## src/rtl/cpu_controller_pkg.sv

```systemverilog
// Shared types for the cache controller: line coherence states and snoop-bus command encodings.
package cache_states;
    typedef enum logic [1:0] {
        INVALID  = 2'd0,
        SHARED   = 2'd1,
        MODIFIED = 2'd2
    } State_t;
endpackage

package commands;
    typedef enum logic [1:0] {
        BUS_READ           = 2'd0,
        BUS_READ_EXCLUSIVE = 2'd1,
        BUS_INVALIDATE     = 2'd2,
        BUS_WRITE_BACK     = 2'd3
    } BusCommand_t;
endpackage

```

## src/rtl/cpu_controller_bus_handshake.sv

```systemverilog
// Request/grant/ack handshake for one bus transaction; an ack only counts once a grant has been seen.
module bus_handshake (
    input  logic clk_i,
    input  logic rst_ni,
    input  logic active_i,
    input  logic bus_grant_i,
    input  logic bus_ack_i,
    output logic bus_request_o,
    output logic ack_o
);
    logic granted_q;
    logic granted_d;

    assign bus_request_o = active_i;
    assign ack_o         = active_i && bus_ack_i && granted_q;

    // Grant is remembered so a grant that drops before the ack keeps the transaction alive.
    always_comb begin
        granted_d = active_i && !ack_o && (granted_q || bus_grant_i);
    end

    always_ff @(posedge clk_i) begin
        if (!rst_ni) begin
            granted_q <= 1'b0;
        end else begin
            granted_q <= granted_d;
        end
    end
endmodule

```

## src/rtl/cpu_controller.sv

```systemverilog
// Cache controller: looks up the line, runs any bus transactions the coherence protocol needs,
// then writes the new line state and releases the CPU.
module cpu_controller
    import cache_states::*;
#(
    parameter type STATE_TYPE    = cache_states::State_t,
    parameter int  ADDRESS_WIDTH = 16
) (
    input  logic                     clock,
    input  logic                     reset,
    input  logic                     cpuRead,
    input  logic                     cpuWrite,
    input  logic [ADDRESS_WIDTH-1:0] cpuAddress,
    output logic                     cpuWaitRequest,
    input  logic                     tagHit,
    input  STATE_TYPE                lineState,
    input  logic [ADDRESS_WIDTH-1:0] victimAddress,
    output logic                     stateWrite,
    output STATE_TYPE                stateWriteValue,
    output logic                     read,
    output logic                     write,
    output STATE_TYPE                stateOut,
    output STATE_TYPE                writeBackState,
    input  STATE_TYPE                stateIn,
    input  logic                     writeBackRequired,
    input  logic                     invalidateRequired,
    input  logic                     readExclusiveRequired,
    output logic                     busRequest,
    input  logic                     busGrant,
    output logic [1:0]               busCommand,
    output logic [ADDRESS_WIDTH-1:0] busAddress,
    input  logic                     busAck
);
    typedef enum logic [2:0] {
        IDLE, LOOKUP, WRITE_BACK, READ_EXCLUSIVE, INVALIDATE, BUS_READ, UPDATE, DONE
    } ctrl_state_t;

    localparam STATE_TYPE ST_INVALID = STATE_TYPE'(INVALID);

    ctrl_state_t              state_q, state_d;
    logic                     wr_q, wr_d;
    logic [ADDRESS_WIDTH-1:0] addr_q, addr_d;
    logic                     wb_done_q, wb_done_d;
    logic                     in_bus;
    logic                     bus_ack_ok;

    assign stateOut       = tagHit ? lineState : ST_INVALID;
    assign writeBackState = tagHit ? ST_INVALID : lineState;

    assign cpuWaitRequest = (state_q != IDLE) && (state_q != DONE);
    assign read           = cpuWaitRequest && !wr_q;
    assign write          = cpuWaitRequest && wr_q;
    assign in_bus         = state_q inside {WRITE_BACK, READ_EXCLUSIVE, INVALIDATE, BUS_READ};

    bus_handshake u_bus (
        .clk_i        (clock),
        .rst_ni       (reset),
        .active_i     (in_bus),
        .bus_grant_i  (busGrant),
        .bus_ack_i    (busAck),
        .bus_request_o(busRequest),
        .ack_o        (bus_ack_ok)
    );

    always_ff @(posedge clock) begin
        if (!reset) begin
            state_q   <= IDLE;
            wb_done_q <= 1'b0;
        end else begin
            state_q   <= state_d;
            wb_done_q <= wb_done_d;
        end
        wr_q   <= wr_d;
        addr_q <= addr_d;
    end

    always_comb begin
        state_d         = state_q;
        wr_d            = wr_q;
        addr_d          = addr_q;
        wb_done_d       = wb_done_q;
        stateWrite      = 1'b0;
        stateWriteValue = ST_INVALID;
        busCommand      = 2'd0;
        busAddress      = '0;
        case (state_q)
            IDLE: begin
                if (cpuRead || cpuWrite) begin
                    wr_d      = cpuWrite;
                    addr_d    = cpuAddress;
                    wb_done_d = 1'b0;
                    state_d   = LOOKUP;
                end
            end
            LOOKUP: begin
                // After a victim write-back the line is re-examined, but never written back twice.
                if (writeBackRequired && !wb_done_q)       state_d = WRITE_BACK;
                else if (readExclusiveRequired)            state_d = READ_EXCLUSIVE;
                else if (invalidateRequired)               state_d = INVALIDATE;
                else if (!wr_q && stateOut == ST_INVALID)  state_d = BUS_READ;
                else                                       state_d = UPDATE;
            end
            WRITE_BACK: begin
                busCommand = commands::BUS_WRITE_BACK;
                busAddress = victimAddress;
                if (bus_ack_ok) begin
                    stateWrite = 1'b1;
                    wb_done_d  = 1'b1;
                    state_d    = LOOKUP;
                end
            end
            READ_EXCLUSIVE: begin
                busCommand = commands::BUS_READ_EXCLUSIVE;
                busAddress = addr_q;
                if (bus_ack_ok) state_d = UPDATE;
            end
            INVALIDATE: begin
                busCommand = commands::BUS_INVALIDATE;
                busAddress = addr_q;
                if (bus_ack_ok) state_d = UPDATE;
            end
            BUS_READ: begin
                busCommand = commands::BUS_READ;
                busAddress = addr_q;
                if (bus_ack_ok) state_d = UPDATE;
            end
            UPDATE: begin
                stateWrite      = 1'b1;
                stateWriteValue = stateIn;
                state_d         = DONE;
            end
            DONE: begin
                state_d = IDLE;
            end
        endcase
    end
endmodule

```

## config.mk

```make
export PLATFORM = asap7
export DESIGN_NAME = cpu_controller
export DESIGN_NICKNAME = d
export VERILOG_FILES = /design/src/rtl/cpu_controller_pkg.sv /design/src/rtl/cpu_controller_bus_handshake.sv /design/src/rtl/cpu_controller.sv
export SDC_FILE = /design/constraint.sdc
export NUM_CORES = 1
export LEC_CHECK = 0
export BUFFER_PORTS_ARGS = -buffer_cell BUFx4_ASAP7_75t_R
export CAP_MARGIN = 20
export CORE_UTILIZATION = 40
export CORNER = BC
export DETAILED_ROUTE_END_ITERATION = 8
export MAX_ROUTING_LAYER = M5
export PLACE_DENSITY = 0.72
export RECOVER_POWER = 25
export SLEW_MARGIN = 20
export SYNTH_ARGS = -nofsm -noshare
export SYNTH_HDL_FRONTEND = slang
export SYNTH_SLANG_ARGS = --single-unit
```

## constraint.sdc

```tcl
# times in ps, capacitances in fF
create_clock -name clock -period 210 [get_ports clock]
set_input_delay 42 -clock clock [delete_from_list [all_inputs] [get_ports clock]]
set_output_delay 42 -clock clock [all_outputs]
set_load 10 [all_outputs]
```

# --- Yosys cells after proc, flatten, opt, wreduce, memory -nomap -nowiden ---
# Cells that the tools add are included.
totals:
  reg_bits: 22
  in_bits: 46
  output_inout_bits: 29
  elab_cells: 57
op_classes:
  eq_ne: 11
  mux: 18
  reduce_logical: 23
op_table:
  columns: ["operator", "count"]
  rows:
  - ["$pmux W16 S2", 1]
  - ["$pmux W3 S6", 1]
  - ["$mux W3", 5]
  - ["$eq A3 B3 Y1 const B", 4]
  - ["$mux W2", 5]
  - ["$logic_and A1 B1 Y1", 9]
  - ["$eq A3 B2 Y1 const B", 2]
  - ["$pmux W2 S3", 1]
  - ["$reduce_and A3 Y1", 2]
  - ["$ne A2 B1 Y1 const B", 2]
  - ["$pmux W1 S2", 2]
  - ["$reduce_bool A4 Y1", 1]
  - ["$eq A3 B1 Y1 const B", 1]
  - ["$logic_not A1 Y1", 3]
  - ["$logic_not A3 Y1", 1]
  - ["$mux W1", 3]
  - ["$ne A3 B3 Y1 const B", 1]
  - ["$reduce_bool A3 Y1", 1]
  - ["$reduce_or A3 Y1", 1]
  - ["$logic_not A2 Y1", 1]
  - ["$logic_or A1 B1 Y1", 2]
  - ["$ne A2 B2 Y1 const B", 1]
  - ["$reduce_and A2 Y1", 1]
  - ["$reduce_bool A2 Y1", 1]

# --- Depth between registers and ports, before layout ---
# Gate-level depths: netlist of run 1.
logic_depth:
  ltp_word: 8
  depth_mapped: 6
  mapped_depth_nobuf: 4

# --- Modules after synthesis ---
# Synthesis of run 1 repeated with hierarchy kept, for this count alone.
unflattened:
  cells_unflattened: 164
  hier_area_um2: 19.916
by_module_without_submodules:
  columns: ["mod", "n_inst", "cells_each", "area_each_um2", "seq_area_each_um2"]
  rows:
  - ["cpu_controller", 1, 157, 19.129, 6.124]
  - ["bus_handshake", 1, 7, 0.787, 0.292]

# --- Worst setup path after synthesis of run 1 ---
# Ideal clock, no wire load.
synth_timing:
  path_type: "reg2out"
  start: "register state_q[1]"
  end: "output port busAddress[0]"
  arrival_ps: 169.4
  required_time_ps: 168.0
  path_slack_ps: -1.4
  path_stages_with_launch: 7
  n_path_buf: 2
  path_cell_list: "DFFHQNx1 -> BUFx6f -> INVx2 -> AND2x4 -> AO21x2 -> BUFx3 -> AO32x1"
synth_between:
  elab_chain_len: 3
synth_lines:
  columns: ["element", "line", "rtl"]
  rows:
  - ["start: declaration", "cpu_controller.sv:40", "ctrl_state_t state_q, state_d;"]
  - ["start signal: assignment", "cpu_controller.sv:70", "state_q <= state_d;"]
  - ["$eq A3 B2 Y1 / $eq A3 B3 Y1 (equally long branches)", "cpu_controller.sv:86", "case (state_q)"]
  - ["$reduce_or A3 Y1 (no line)", null, null]
  - ["$pmux W16 S2 (*)", "cpu_controller.sv:86", null]
  - ["end: declaration", "cpu_controller.sv:31", "output logic [ADDRESS_WIDTH-1:0] busAddress,"]
# Mark *: on every way between the ends. The rest lies on a longest branch, timed or not.

# --- Final worst setup path of run 1 ---
# Same ends and word-level chain as after synthesis.

==> impl_metrics.py, run 1 <==
metrics = {
    "status": {
        "status": "finished, violations left",
        "violations": "negative setup slack",
    },
    "synth": {
        "synth_comb_area_leader": "compound AO/OA/AOI/OAI gates",
        "synth.cell_area_um2": 18.5,
        "synth_cells": 152,
        "yosysSeqAreaShare_pct": 34.7,
        "synthSimpleGateAreaFrac_pct": 23.3,
        "ys_seq_elements": 22,
        "synth_cell_types": 27,
        "syn_avg_cell_area_um2": 0.122,
        "yosysWarnings": 1,
        "synth_xor_area_share_pct": 0.868,
        "synth_compound_area_share_pct": 29.7,
        "synth_nets": 198,
        "synthAdderAreaFrac_pct": 0,
    },
    "sta": {
        "rsz0062_at_grt": "yes",
        "fin_ws_ps": -16.2,
        "max_freq_ghz": 4.42,
        "slew_violations": 0,
        "hold_slack_ps": 25.4,
        "hold_viol": 0,
        "fin_setup_tns_ps": -275,
        "post-route-period-util_pct": 108,
        "period_needed_ps": 226,
        "finalSetupViolations": 22,
        "worst_slew_pin_slew_ps": 64.5,
        "clock_skew_ps": 2.64,
        "relSlewSlack_pct": 79.9,
    },
    "clocking": {
        "insertion_delay_ps": 35,
        "clockBufferDepth": 2,
        "cts.htree.levels": 1,
        "numClockSinks": 22,
        "postCtsHoldBufs": 0,
        "cts_tree": "done",
        "cts_root_buf": "BUFx2",
        "clk_pin_slew_ps": 28,
        "numCtsBuffers": 3,
    },
    "floorplan": {
        "fp.dieW_um": 8.80,
        "die_h_um": 8.80,
        "start_util_pct": 42.3,
        "dieArea_um2": 77.4,
        "rows": 24,
        "pin_count": 75,
        "coreArea_um2": 43.7,
    },
    "detailed_routing": {
        "first_iter_violations": 35,
        "drcViolationCount": 0,
        "ant_nets": 0,
        "first_pass_iters": 2,
        "route.detailed.wl_per_inst_um": 1.83,
        "via_per_inst": 6.32,
        "vias": 1814,
        "drt-total-wl_um": 526,
    },
    "place": {
        "place_inst": 270,
        "port_buffers": 74,
        "gp_congestion": 0.578,
        "dpl.hpwl_um": 384,
    },
    "worst_setup_path": {
        "slowest_stage": "DFFHQNx1",
        "required_ps": 168,
        "critPathKind": "reg2out",
        "crit_path_end_kind": "output port",
        "cp_top_family": "compound AO/OA/AOI/OAI gates",
        "rrSetupSlack_ps": -0.2,
        "cp_max_fo": 8,
        "reg2reg_depth": 9,
        "slowest_delay_ps": 50,
        "reg2reg_from": "state_q[2]",
        "critPathBufInv": 2,
        "r2r-end": "state_q[0]",
        "crit_chain": "INVx2 -> AND2x4 -> AO21x2 -> AO32x1 -> BUFx6f",
        "worstPathArrival_ps": 184,
        "cp-start-kind": "register",
    },
    "power": {
        "powerDensity_nw_per_um2": 51700,
        "p_leak_nw": 22.4,
        "ir_drop_mv": 8.47,
    },
    "job": {
        "maxCapViolCount": 0,
    },
    "hold_path": {
        "min_from": "cpuWrite",
        "min_path_cells": 2,
        "hold_end": "wr_q",
        "holdCritPathClass": "in2reg",
    },
    "finish": {
        "stdcell_count": 287,
        "drive_gt1_share_pct": 63.2,
        "final_nets": 286,
        "num_antenna_cells": 0,
        "area_delta_synth_final_pct": 63.6,
    },
    "global_routing": {
        "grt_pass1_wl_um": 821,
        "gr-total-overflow": 0,
        "grt.total_usage_pct": 10.8,
        "grt_pass1_vias": 1794,
        "grt_max_degree": 22,
    },
}
-- cells in the final DEF, fill, tap and decap left out, types with 2 or more instances in the layout --
cell / n
BUFx4: 46
BUFx12f: 3
AND2x2: 21
INVx1: 23
OA211x2: 4
AND2x4: 4
AO21x1: 10
AND3x1: 6
NAND3x1: 2
DFFHQNx2: 2
BUFx4f: 3
BUFx6f: 23
INVx2: 2
OR3x1: 2
BUFx2: 7
OA21x2: 5
AO32x1: 16
AOI21x1: 2
OAI21x1: 3
AO21x2: 11
BUFx3: 14
DFFHQNx1: 20
-- cell type report --
cell class / instances / area (µm²)
Timing Repair Buffer: 92 / 10.6
Tap cell: 48 / 1.40
Sequential cell: 22 / 6.44
Inverter: 25 / 1.12
Clock buffer: 4 / 0.335
Fill cell: 247 / 13.5
Multi-Input combinational cell: 96 / 10.4
-- how the worst max path moves through the flow --
| stage | from | to | slack, ps | depth (start not counted) |
|---|---|---|---|---|
| after CTS | state_q[2] | busAddress[4] | -15 | 5 |
| final | state_q[1] | busAddress[0] | -16 | 5 |
| after detailed placement | state_q[2] | busAddress[4] | 14 | 5 |
| after global placement | state_q[2] | cpuWaitRequest | 16 | 4 |
| after global routing | state_q[1] | busAddress[6] | -22 | 5 |
| after floorplan | state_q[1] | busAddress[0] | -1 | 6 |
-- sequential cells by signal, summed over array words and instances (netlist names) --
register and count:
u_bus.granted_q 1, wb_done_q 1, wr_q 1, state_q 3, addr_q 16
-- where the power goes --
part	switching, mW	leakage, nW	internal, mW	total, mW
Clock	0.0489	0.217	0.0309	0.0799
Combinational	0.593	18.6	0.555	1.15
Sequential	0.0369	3.51	0.298	0.335
Total	0.678	22.4	0.884	1.56
-- per-stage QoR --
stage / setup WS, ps / power, mW / utilization (%) / cell area, µm²
6_report: -16.2 / 1.56 / 69.1 / 30.2
5_1_grt: -22.0 / 1.60 / 69.1 / 30.2
4_1_cts: -14.7 / 1.49 / 67.6 / 29.6
3_5_place_dp: 14.0 / 1.28 / 61.7 / 27.0
3_3_place_gp: 16.4 / 1.27 / 61.7 / 27.0
2_1_floorplan: -1.35 / 1.08 / - / 18.5
-- Yosys cell counts --
master / n / share of area [%]
BUFx6f: 2 / 1.6
BUFx3: 1 / 0.47
AOI211x1: 1 / 0.95
AO32x1: 16 / 10
OR3x1: 3 / 1.4
AO21x2: 10 / 5.5
OA211x2: 4 / 2.5
NAND3x1: 2 / 1.7
AND3x1: 6 / 2.8
AND3x4: 1 / 1.1
AO21x1: 10 / 4.7
AND4x1: 1 / 0.55
XOR2x2: 1 / 0.87
AOI21x1: 2 / 1.3
BUFx2: 5 / 2.0
DFFHQNx1: 22 / 35
BUFx4f: 2 / 1.3
OA21x2: 5 / 2.8
INVx1: 23 / 5.4
AND5x2: 1 / 1.6
OR2x2: 1 / 0.47
NAND2x1: 1 / 0.47
AND2x2: 25 / 12
OR4x1: 1 / 0.55
AND2x4: 1 / 0.79
INVx2: 2 / 0.63
OAI21x1: 3 / 1.9
-- layer usage --
layer | routed length, µm | vias up | global-route usage, %
M7 | 0 | - | -
M6 | 0 | 0 | -
M5 | 39 | 0 | 4.26
M4 | 41 | 43 | 2.41
M3 | 253 | 133 | 16.3
M2 | 191 | 935 | 17.4
M1 | - | 703 | -
-- cells by family after synthesis --
group / count (synthesis)
xor gates and xnor gates: 1
and+or+nand+nor: 43
AOI/OAI and AO/OA: 51
buffers and inverters: 35
DFF: 22
-- timing repair --
item                       CTS  global route
setup endpoints to repair   24            24
setup buffers               10             3
pin swaps                    6            10
gates cloned                 1             0
resized for setup           52            12
(Power assumes the default switching activity.)
==> run 2: changes to the inputs <==
--- a/config.mk
+++ b/config.mk
@@ -5,13 +5,14 @@
 export SDC_FILE = /design/constraint.sdc
 export NUM_CORES = 1
 export LEC_CHECK = 0
+export ABC_AREA = 1
 export BUFFER_PORTS_ARGS = -buffer_cell BUFx4_ASAP7_75t_R
 export CAP_MARGIN = 20
 export CORE_UTILIZATION = 40
 export CORNER = BC
 export DETAILED_ROUTE_END_ITERATION = 8
 export MAX_ROUTING_LAYER = M5
-export PLACE_DENSITY = 0.72
+export PLACE_DENSITY = 0.71
 export RECOVER_POWER = 25
 export SLEW_MARGIN = 20
 export SYNTH_ARGS = -nofsm -noshare
==> impl_metrics.py, run 2 <==
metrics = {
    "status": {
        "status": "finished, violations left",
        "violations": "negative setup slack",
    },
    "floorplan": {
        "start_util_pct": 41.8,
        "fp.dieW_um": 9.01,
        "die_h_um": 9.01,
        "rows": 25,
        "dieArea_um2": 81.2,
        "pin_count": 75,
        "coreArea_um2": 47.0,
    },
    "clocking": {
        "clockBufferDepth": 2,
        "insertion_delay_ps": 34,
        "postCtsHoldBufs": 0,
        "numClockSinks": 22,
        "cts.htree.levels": 1,
        "cts_root_buf": "BUFx2",
        "clk_pin_slew_ps": 27,
        "cts_tree": "done",
        "numCtsBuffers": 3,
    },
    "sta": {
        "relSlewSlack_pct": 88.8,
        "clock_skew_ps": 2.23,
        "hold_slack_ps": 24.3,
        "period_needed_ps": 218,
        "rsz0062_at_grt": "yes",
        "hold_viol": 0,
        "post-route-period-util_pct": 104,
        "worst_slew_pin_slew_ps": 35.8,
        "fin_ws_ps": -7.65,
        "finalSetupViolations": 16,
        "max_freq_ghz": 4.59,
        "slew_violations": 0,
    },
    "worst_setup_path": {
        "reg2reg_depth": 9,
        "cp-start-kind": "register",
        "critPathBufInv": 3,
        "critPathKind": "reg2out",
        "worstSetupEndpoint": "busAddress[4]",
        "r2r-end": "addr_q[6]",
        "crit_chain": "BUFx6f -> OAI21x1 -> BUFx3 -> AO32x1 -> BUFx6f",
        "cp_max_fo": 5,
        "slowest_delay_ps": 49,
        "critPathMostFrequentCell": "BUFx6f",
        "startpoint": "state_q[1]",
        "rrSetupSlack_ps": 23,
        "critical_path_cell_count": 5,
        "crit_path_end_kind": "output port",
        "slowest_stage": "DFFHQNx1",
        "worstPathArrival_ps": 176,
        "required_ps": 168,
        "cp_top_family": "buffers and inverters",
        "reg2reg_from": "state_q[2]",
    },
    "synth": {
        "synth_flop_cell": "DFFHQNx1",
        "syn_avg_cell_area_um2": 0.120,
        "async_flop_share_pct": 0,
        "synth_cell_types": 26,
        "ys_seq_elements": 22,
        "yosysWarnings": 1,
        "synth.cell_area_um2": 19.7,
        "yosysMostFrequentCell": "INVx1",
        "synth_cells": 164,
        "yosysTopAreaCell": "DFFHQNx1",
        "yosys-top-cells-area": "DFFHQNx1, NAND2x1, AO32x1",
        "synthTopCellsByCount": "INVx1, DFFHQNx1, NAND2x1",
        "synth_top_area_share_pct": 32.6,
        "synth_nets": 210,
        "yosysSeqAreaShare_pct": 32.6,
    },
    "place": {
        "port_buffers": 74,
        "placed_area_um2": 28.4,
        "place_inst": 288,
        "dpl.hpwl_um": 366,
        "dp_slack_ps": 15.0,
        "gp_congestion": 0.596,
    },
    "finish": {
        "num_antenna_cells": 0,
        "reg.largest.list": "addr_q (16), state_q (3)",
        "drive_gt1_share_pct": 52.5,
        "mostFrequentLayoutCell": "BUFx4",
        "final_area_um2": 31.2,
        "mostFrequentLayoutCells": "BUFx4, INVx1, BUFx6f",
        "largest_register_ffs": 16,
        "stdcell_count": 305,
        "final_nets": 303,
        "top_register": "addr_q",
        "area_delta_synth_final_pct": 58.6,
    },
    "global_routing": {
        "gr-total-overflow": 0,
        "grt_pass1_vias": 1758,
        "grt.total_usage_pct": 9.74,
        "grt_max_degree": 26,
        "grt_pass1_wl_um": 766,
    },
    "detailed_routing": {
        "via_per_inst": 5.62,
        "wl_m3_um": 207,
        "route.detailed.wl_per_inst_um": 1.55,
        "first_iter_violations": 18,
        "vias": 1715,
        "drcViolationCount": 0,
        "first_pass_iters": 4,
        "wl_m4_um": 52,
        "drt-total-wl_um": 473,
        "wl_m2_um": 177,
        "ant_nets": 0,
    },
    "hold_path": {
        "holdCritPathClass": "in2reg",
    },
    "power": {
        "ir_drop_mv": 9.71,
        "powerDensity_nw_per_um2": 52000,
        "p_leak_nw": 21.9,
        "fin_total_pwr_mw": 1.62,
    },
    "job": {
        "maxCapViolCount": 0,
    },
}
## run 2: changes by cell type after synthesis, moves of 6 or more
cell / delta
AND2x2: -20
NOR2x1: +9
NAND2x1: +21
INVx1: +6
AO21x1: -6
AO21x2: -10
OA21x2: +13
## run 2: cells by family (layout without fill, tap and decap cells)
kind of cell,count (synthesis),after routing,share of synthesized area (%)
compound gates,52,52,29.1
xor+xnor,1,1,0.890
buf+inv,41,132,13.3
flops,22,22,32.6
simple gates,48,48,24.1
## run 2: layout make-up
class | instances | area, µm²
multi-input cells | 101 | 10.8
clock buffers | 3 | 0.219
inverters | 31 | 1.40
repair buffers | 98 | 10.9
well taps | 50 | 1.46
fillers | 254 | 15.8
flip-flops and latches | 22 | 6.42
## run 2: how the worst min path moves through the flow
stage / from / to / slack (ps) / cells after the start
finish: cpuAddress[2] / addr_q[2] / 24 / 2
CTS: cpuAddress[9] / addr_q[9] / 24 / 2
detailed placement: addr_q[13] / addr_q[13] / 45 / 2
global placement: addr_q[12] / addr_q[12] / 45 / 2
floorplan: addr_q[0] / addr_q[0] / 44 / 2
global route: cpuAddress[3] / addr_q[3] / 23 / 2
## run 2: layer usage
layer | GRT usage (%) | up-vias | share of wire (%)
M4 | 4.38 | 47 | 11
M7 | - | - | 0
M5 | 3.05 | 0 | 7.4
M3 | 13.7 | 106 | 44
M1 | - | 725 | -
M6 | - | 0 | 0
M2 | 15.7 | 837 | 37
## run 2: timing repair
| action | in CTS | in global routing |
|---|---|---|
| hold endpoints to repair | 0 | 0 |
| gates cloned | 1 | 0 |
| setup buffers | 8 | 5 |
| pin swaps | 18 | 3 |
| endpoints found under the setup margin | 24 | 24 |
| resized for setup | 51 | 5 |
## run 2: through the flow
stage               TNS (ps)  utilization (%)
floorplan                  0                -
global placement           0             60.5
detailed placement         0             60.5
CTS                     -121             65.4
global route            -199             66.4
finish                  -105             66.4
## run 2: worst register-to-register path, stage by stage (launching register included)
cell and delay (ps):
DFFHQNx1 42, BUFx6f 17, BUFx6f 14, NAND3x2 6, BUFx3 13, BUFx3 14, AO21x1 20, BUFx6f 23
NAND2x1 14, OA21x2 16
## run 2: power by group
group | switching (mW) | leakage (nW) | internal [mW]
sequential | 0.0558 | 3.29 | 0.296
clock | 0.0473 | 0.130 | 0.0197
combinational | 0.662 | 18.5 | 0.542
==> run 3: changes to the inputs <==
--- a/config.mk
+++ b/config.mk
@@ -11,7 +11,6 @@
 export CORE_UTILIZATION = 40
 export CORNER = BC
 export DETAILED_ROUTE_END_ITERATION = 8
-export MAX_ROUTING_LAYER = M5
 export PLACE_DENSITY = 0.71
 export RECOVER_POWER = 25
 export SLEW_MARGIN = 20
==> impl_metrics.py, run 3 (same netlist as run 2, synthesis figures left out) <==
metrics = {
    "global_routing": {
        "grt.total_usage_pct": 7.51,
        "grt_pass1_vias": 1773,
        "grt_pass1_wl_um": 770,
        "grt_max_degree": 26,
        "gr-total-overflow": 0,
    },
    "sta": {
        "hold_viol": 0,
        "worst_slew_pin_slew_ps": 79.9,
        "rsz0062_at_grt": "yes",
        "post-route-period-util_pct": 104,
        "fin_ws_ps": -8.63,
        "max_freq_ghz": 4.57,
        "period_needed_ps": 219,
        "slew_violations": 0,
        "relSlewSlack_pct": 75.0,
        "fin_setup_tns_ps": -132,
        "finalSetupViolations": 21,
        "clock_skew_ps": 2.53,
    },
    "finish": {
        "area_delta_synth_final_pct": 59.2,
        "num_antenna_cells": 0,
        "finish.utilization_pct": 66.6,
        "mostFrequentLayoutCell": "BUFx4",
        "largest_register_ffs": 16,
        "top_register": "addr_q",
        "final_nets": 303,
        "mostFrequentLayoutCells": "BUFx4, INVx1, BUFx6f",
        "drive_gt1_share_pct": 52.7,
        "reg.largest.list": "addr_q (16), state_q (3)",
        "stdcell_count": 306,
        "fillerInstances": 247,
    },
    "clocking": {
        "cts_root_buf": "BUFx2",
        "numClockSinks": 22,
        "cts_tree": "done",
        "numCtsBuffers": 3,
        "insertion_delay_ps": 35,
        "clockBufferDepth": 2,
        "clk_pin_slew_ps": 28,
        "postCtsHoldBufs": 0,
        "cts.htree.levels": 1,
    },
    "worst_setup_path": {
        "reg2reg_depth": 8,
        "critPathBufInv": 3,
        "slowest_stage": "DFFHQNx1",
        "cp_max_fo": 5,
        "critPathMostFrequentCell": "BUFx6f",
        "crit_path_end_kind": "output port",
        "critPathKind": "reg2out",
        "r2r-end": "addr_q[15]",
        "cp_top_family": "buffers and inverters",
        "required_ps": 168,
        "slowest_delay_ps": 49,
        "worstPathArrival_ps": 177,
        "crit_chain": "BUFx6f -> OAI21x1 -> BUFx3 -> AO32x1 -> BUFx6f",
        "cp-start-kind": "register",
        "reg2reg_from": "state_q[2]",
        "rrSetupSlack_ps": 10,
    },
    "floorplan": {
        "die_h_um": 9.01,
        "coreArea_um2": 47.0,
        "dieArea_um2": 81.2,
        "pin_count": 75,
        "start_util_pct": 41.8,
        "fp.dieW_um": 9.01,
        "rows": 25,
    },
    "place": {
        "place_inst": 288,
        "gp_congestion": 0.538,
        "dpl.hpwl_um": 360,
        "port_buffers": 74,
    },
    "power": {
        "seqPwrFrac_pct": 21.5,
        "switching_power_uw": 773,
        "powerDensity_nw_per_um2": 52300,
        "p_leak_nw": 22.0,
        "p_int_uw": 867,
        "switching_share_pct": 47.1,
        "ir_drop_mv": 9.23,
        "pwr-share-clk_pct": 4.9,
        "p_comb_share_pct": 73.6,
    },
    "detailed_routing": {
        "route.detailed.wl_per_inst_um": 1.56,
        "first_iter_violations": 15,
        "via_per_inst": 5.67,
        "vias": 1735,
        "first_pass_iters": 4,
        "drt-total-wl_um": 478,
        "drcViolationCount": 0,
        "ant_nets": 0,
    },
    "status": {
        "status": "finished, violations left",
        "violations": "negative setup slack",
    },
    "job": {
        "maxCapViolCount": 0,
    },
    "hold_path": {
        "hold_end": "addr_q[3]",
        "min_from": "cpuAddress[3]",
        "holdCritPathClass": "in2reg",
        "min_path_cells": 2,
    },
}
==> run 3: layout make-up <==
type | count | area (µm²) | area share [%]
Tap cell | 50 | 1.46 | 4.66
Multi-Input combinational cell | 101 | 10.9 | 34.7
Clock buffer | 4 | 0.335 | 1.07
Timing Repair Buffer | 98 | 10.8 | 34.6
Sequential cell | 22 | 6.42 | 20.5
Inverter | 31 | 1.41 | 4.52
==> run 3: routing by layer <==
layer | wire, µm | global-route usage (%) | vias up
M7 | 0 | 0 | -
M6 | 0 | 0 | 0
M5 | 37 | 3.60 | 0
M4 | 62 | 4.69 | 43
M3 | 215 | 13.9 | 116
M2 | 162 | 14.8 | 849
M1 | - | - | 727
==> run 3: worst max path at each step <==
| stage | end | cells after the start | slack [ps] | startpoint |
|---|---|---|---|---|
| 6_report | busAddress[15] | 5 | -9 | state_q[1] |
| 3_5_place_dp | busAddress[5] | 4 | 16 | state_q[2] |
| 3_3_place_gp | busAddress[11] | 4 | 17 | state_q[2] |
| 2_1_floorplan | busAddress[0] | 5 | 9 | state_q[1] |
| 5_1_grt | busAddress[10] | 5 | -14 | state_q[1] |
| 4_1_cts | busAddress[11] | 5 | -9 | state_q[1] |
==> run 3: timing repair <==
action / 4_1_cts / 5_1_grt
gates resized for setup: 52 / 5
endpoints found under the hold margin: 0 / 0
endpoints found under the setup margin: 24 / 25
cloned: 1 / 0
pin swaps: 23 / 2
setup buffers: 9 / 4
==> run 3: power groups by stage <==
stage,clock (mW),combinational (mW),sequential (mW)
3_5_place_dp,0,1.05,0.358
5_1_grt,0.0859,1.24,0.357
3_3_place_gp,0,1.05,0.358
2_1_floorplan,0,0.840,0.358
6_report,0.0811,1.21,0.352
4_1_cts,0.0817,1.18,0.353
==> run 3: stage by stage <==
step | hold slack (ps) | total power, mW | cell area, µm² | setup slack (ps)
CTS | 23.4 | 1.62 | 31.0 | -9.21
detailed placement | 45.1 | 1.40 | 28.4 | 16.0
finish | 23.6 | 1.64 | 31.3 | -8.63
floorplan | 43.8 | 1.20 | 19.7 | 8.53
global route | 21.6 | 1.68 | 31.3 | -13.5
global placement | 44.9 | 1.40 | 28.4 | 16.6
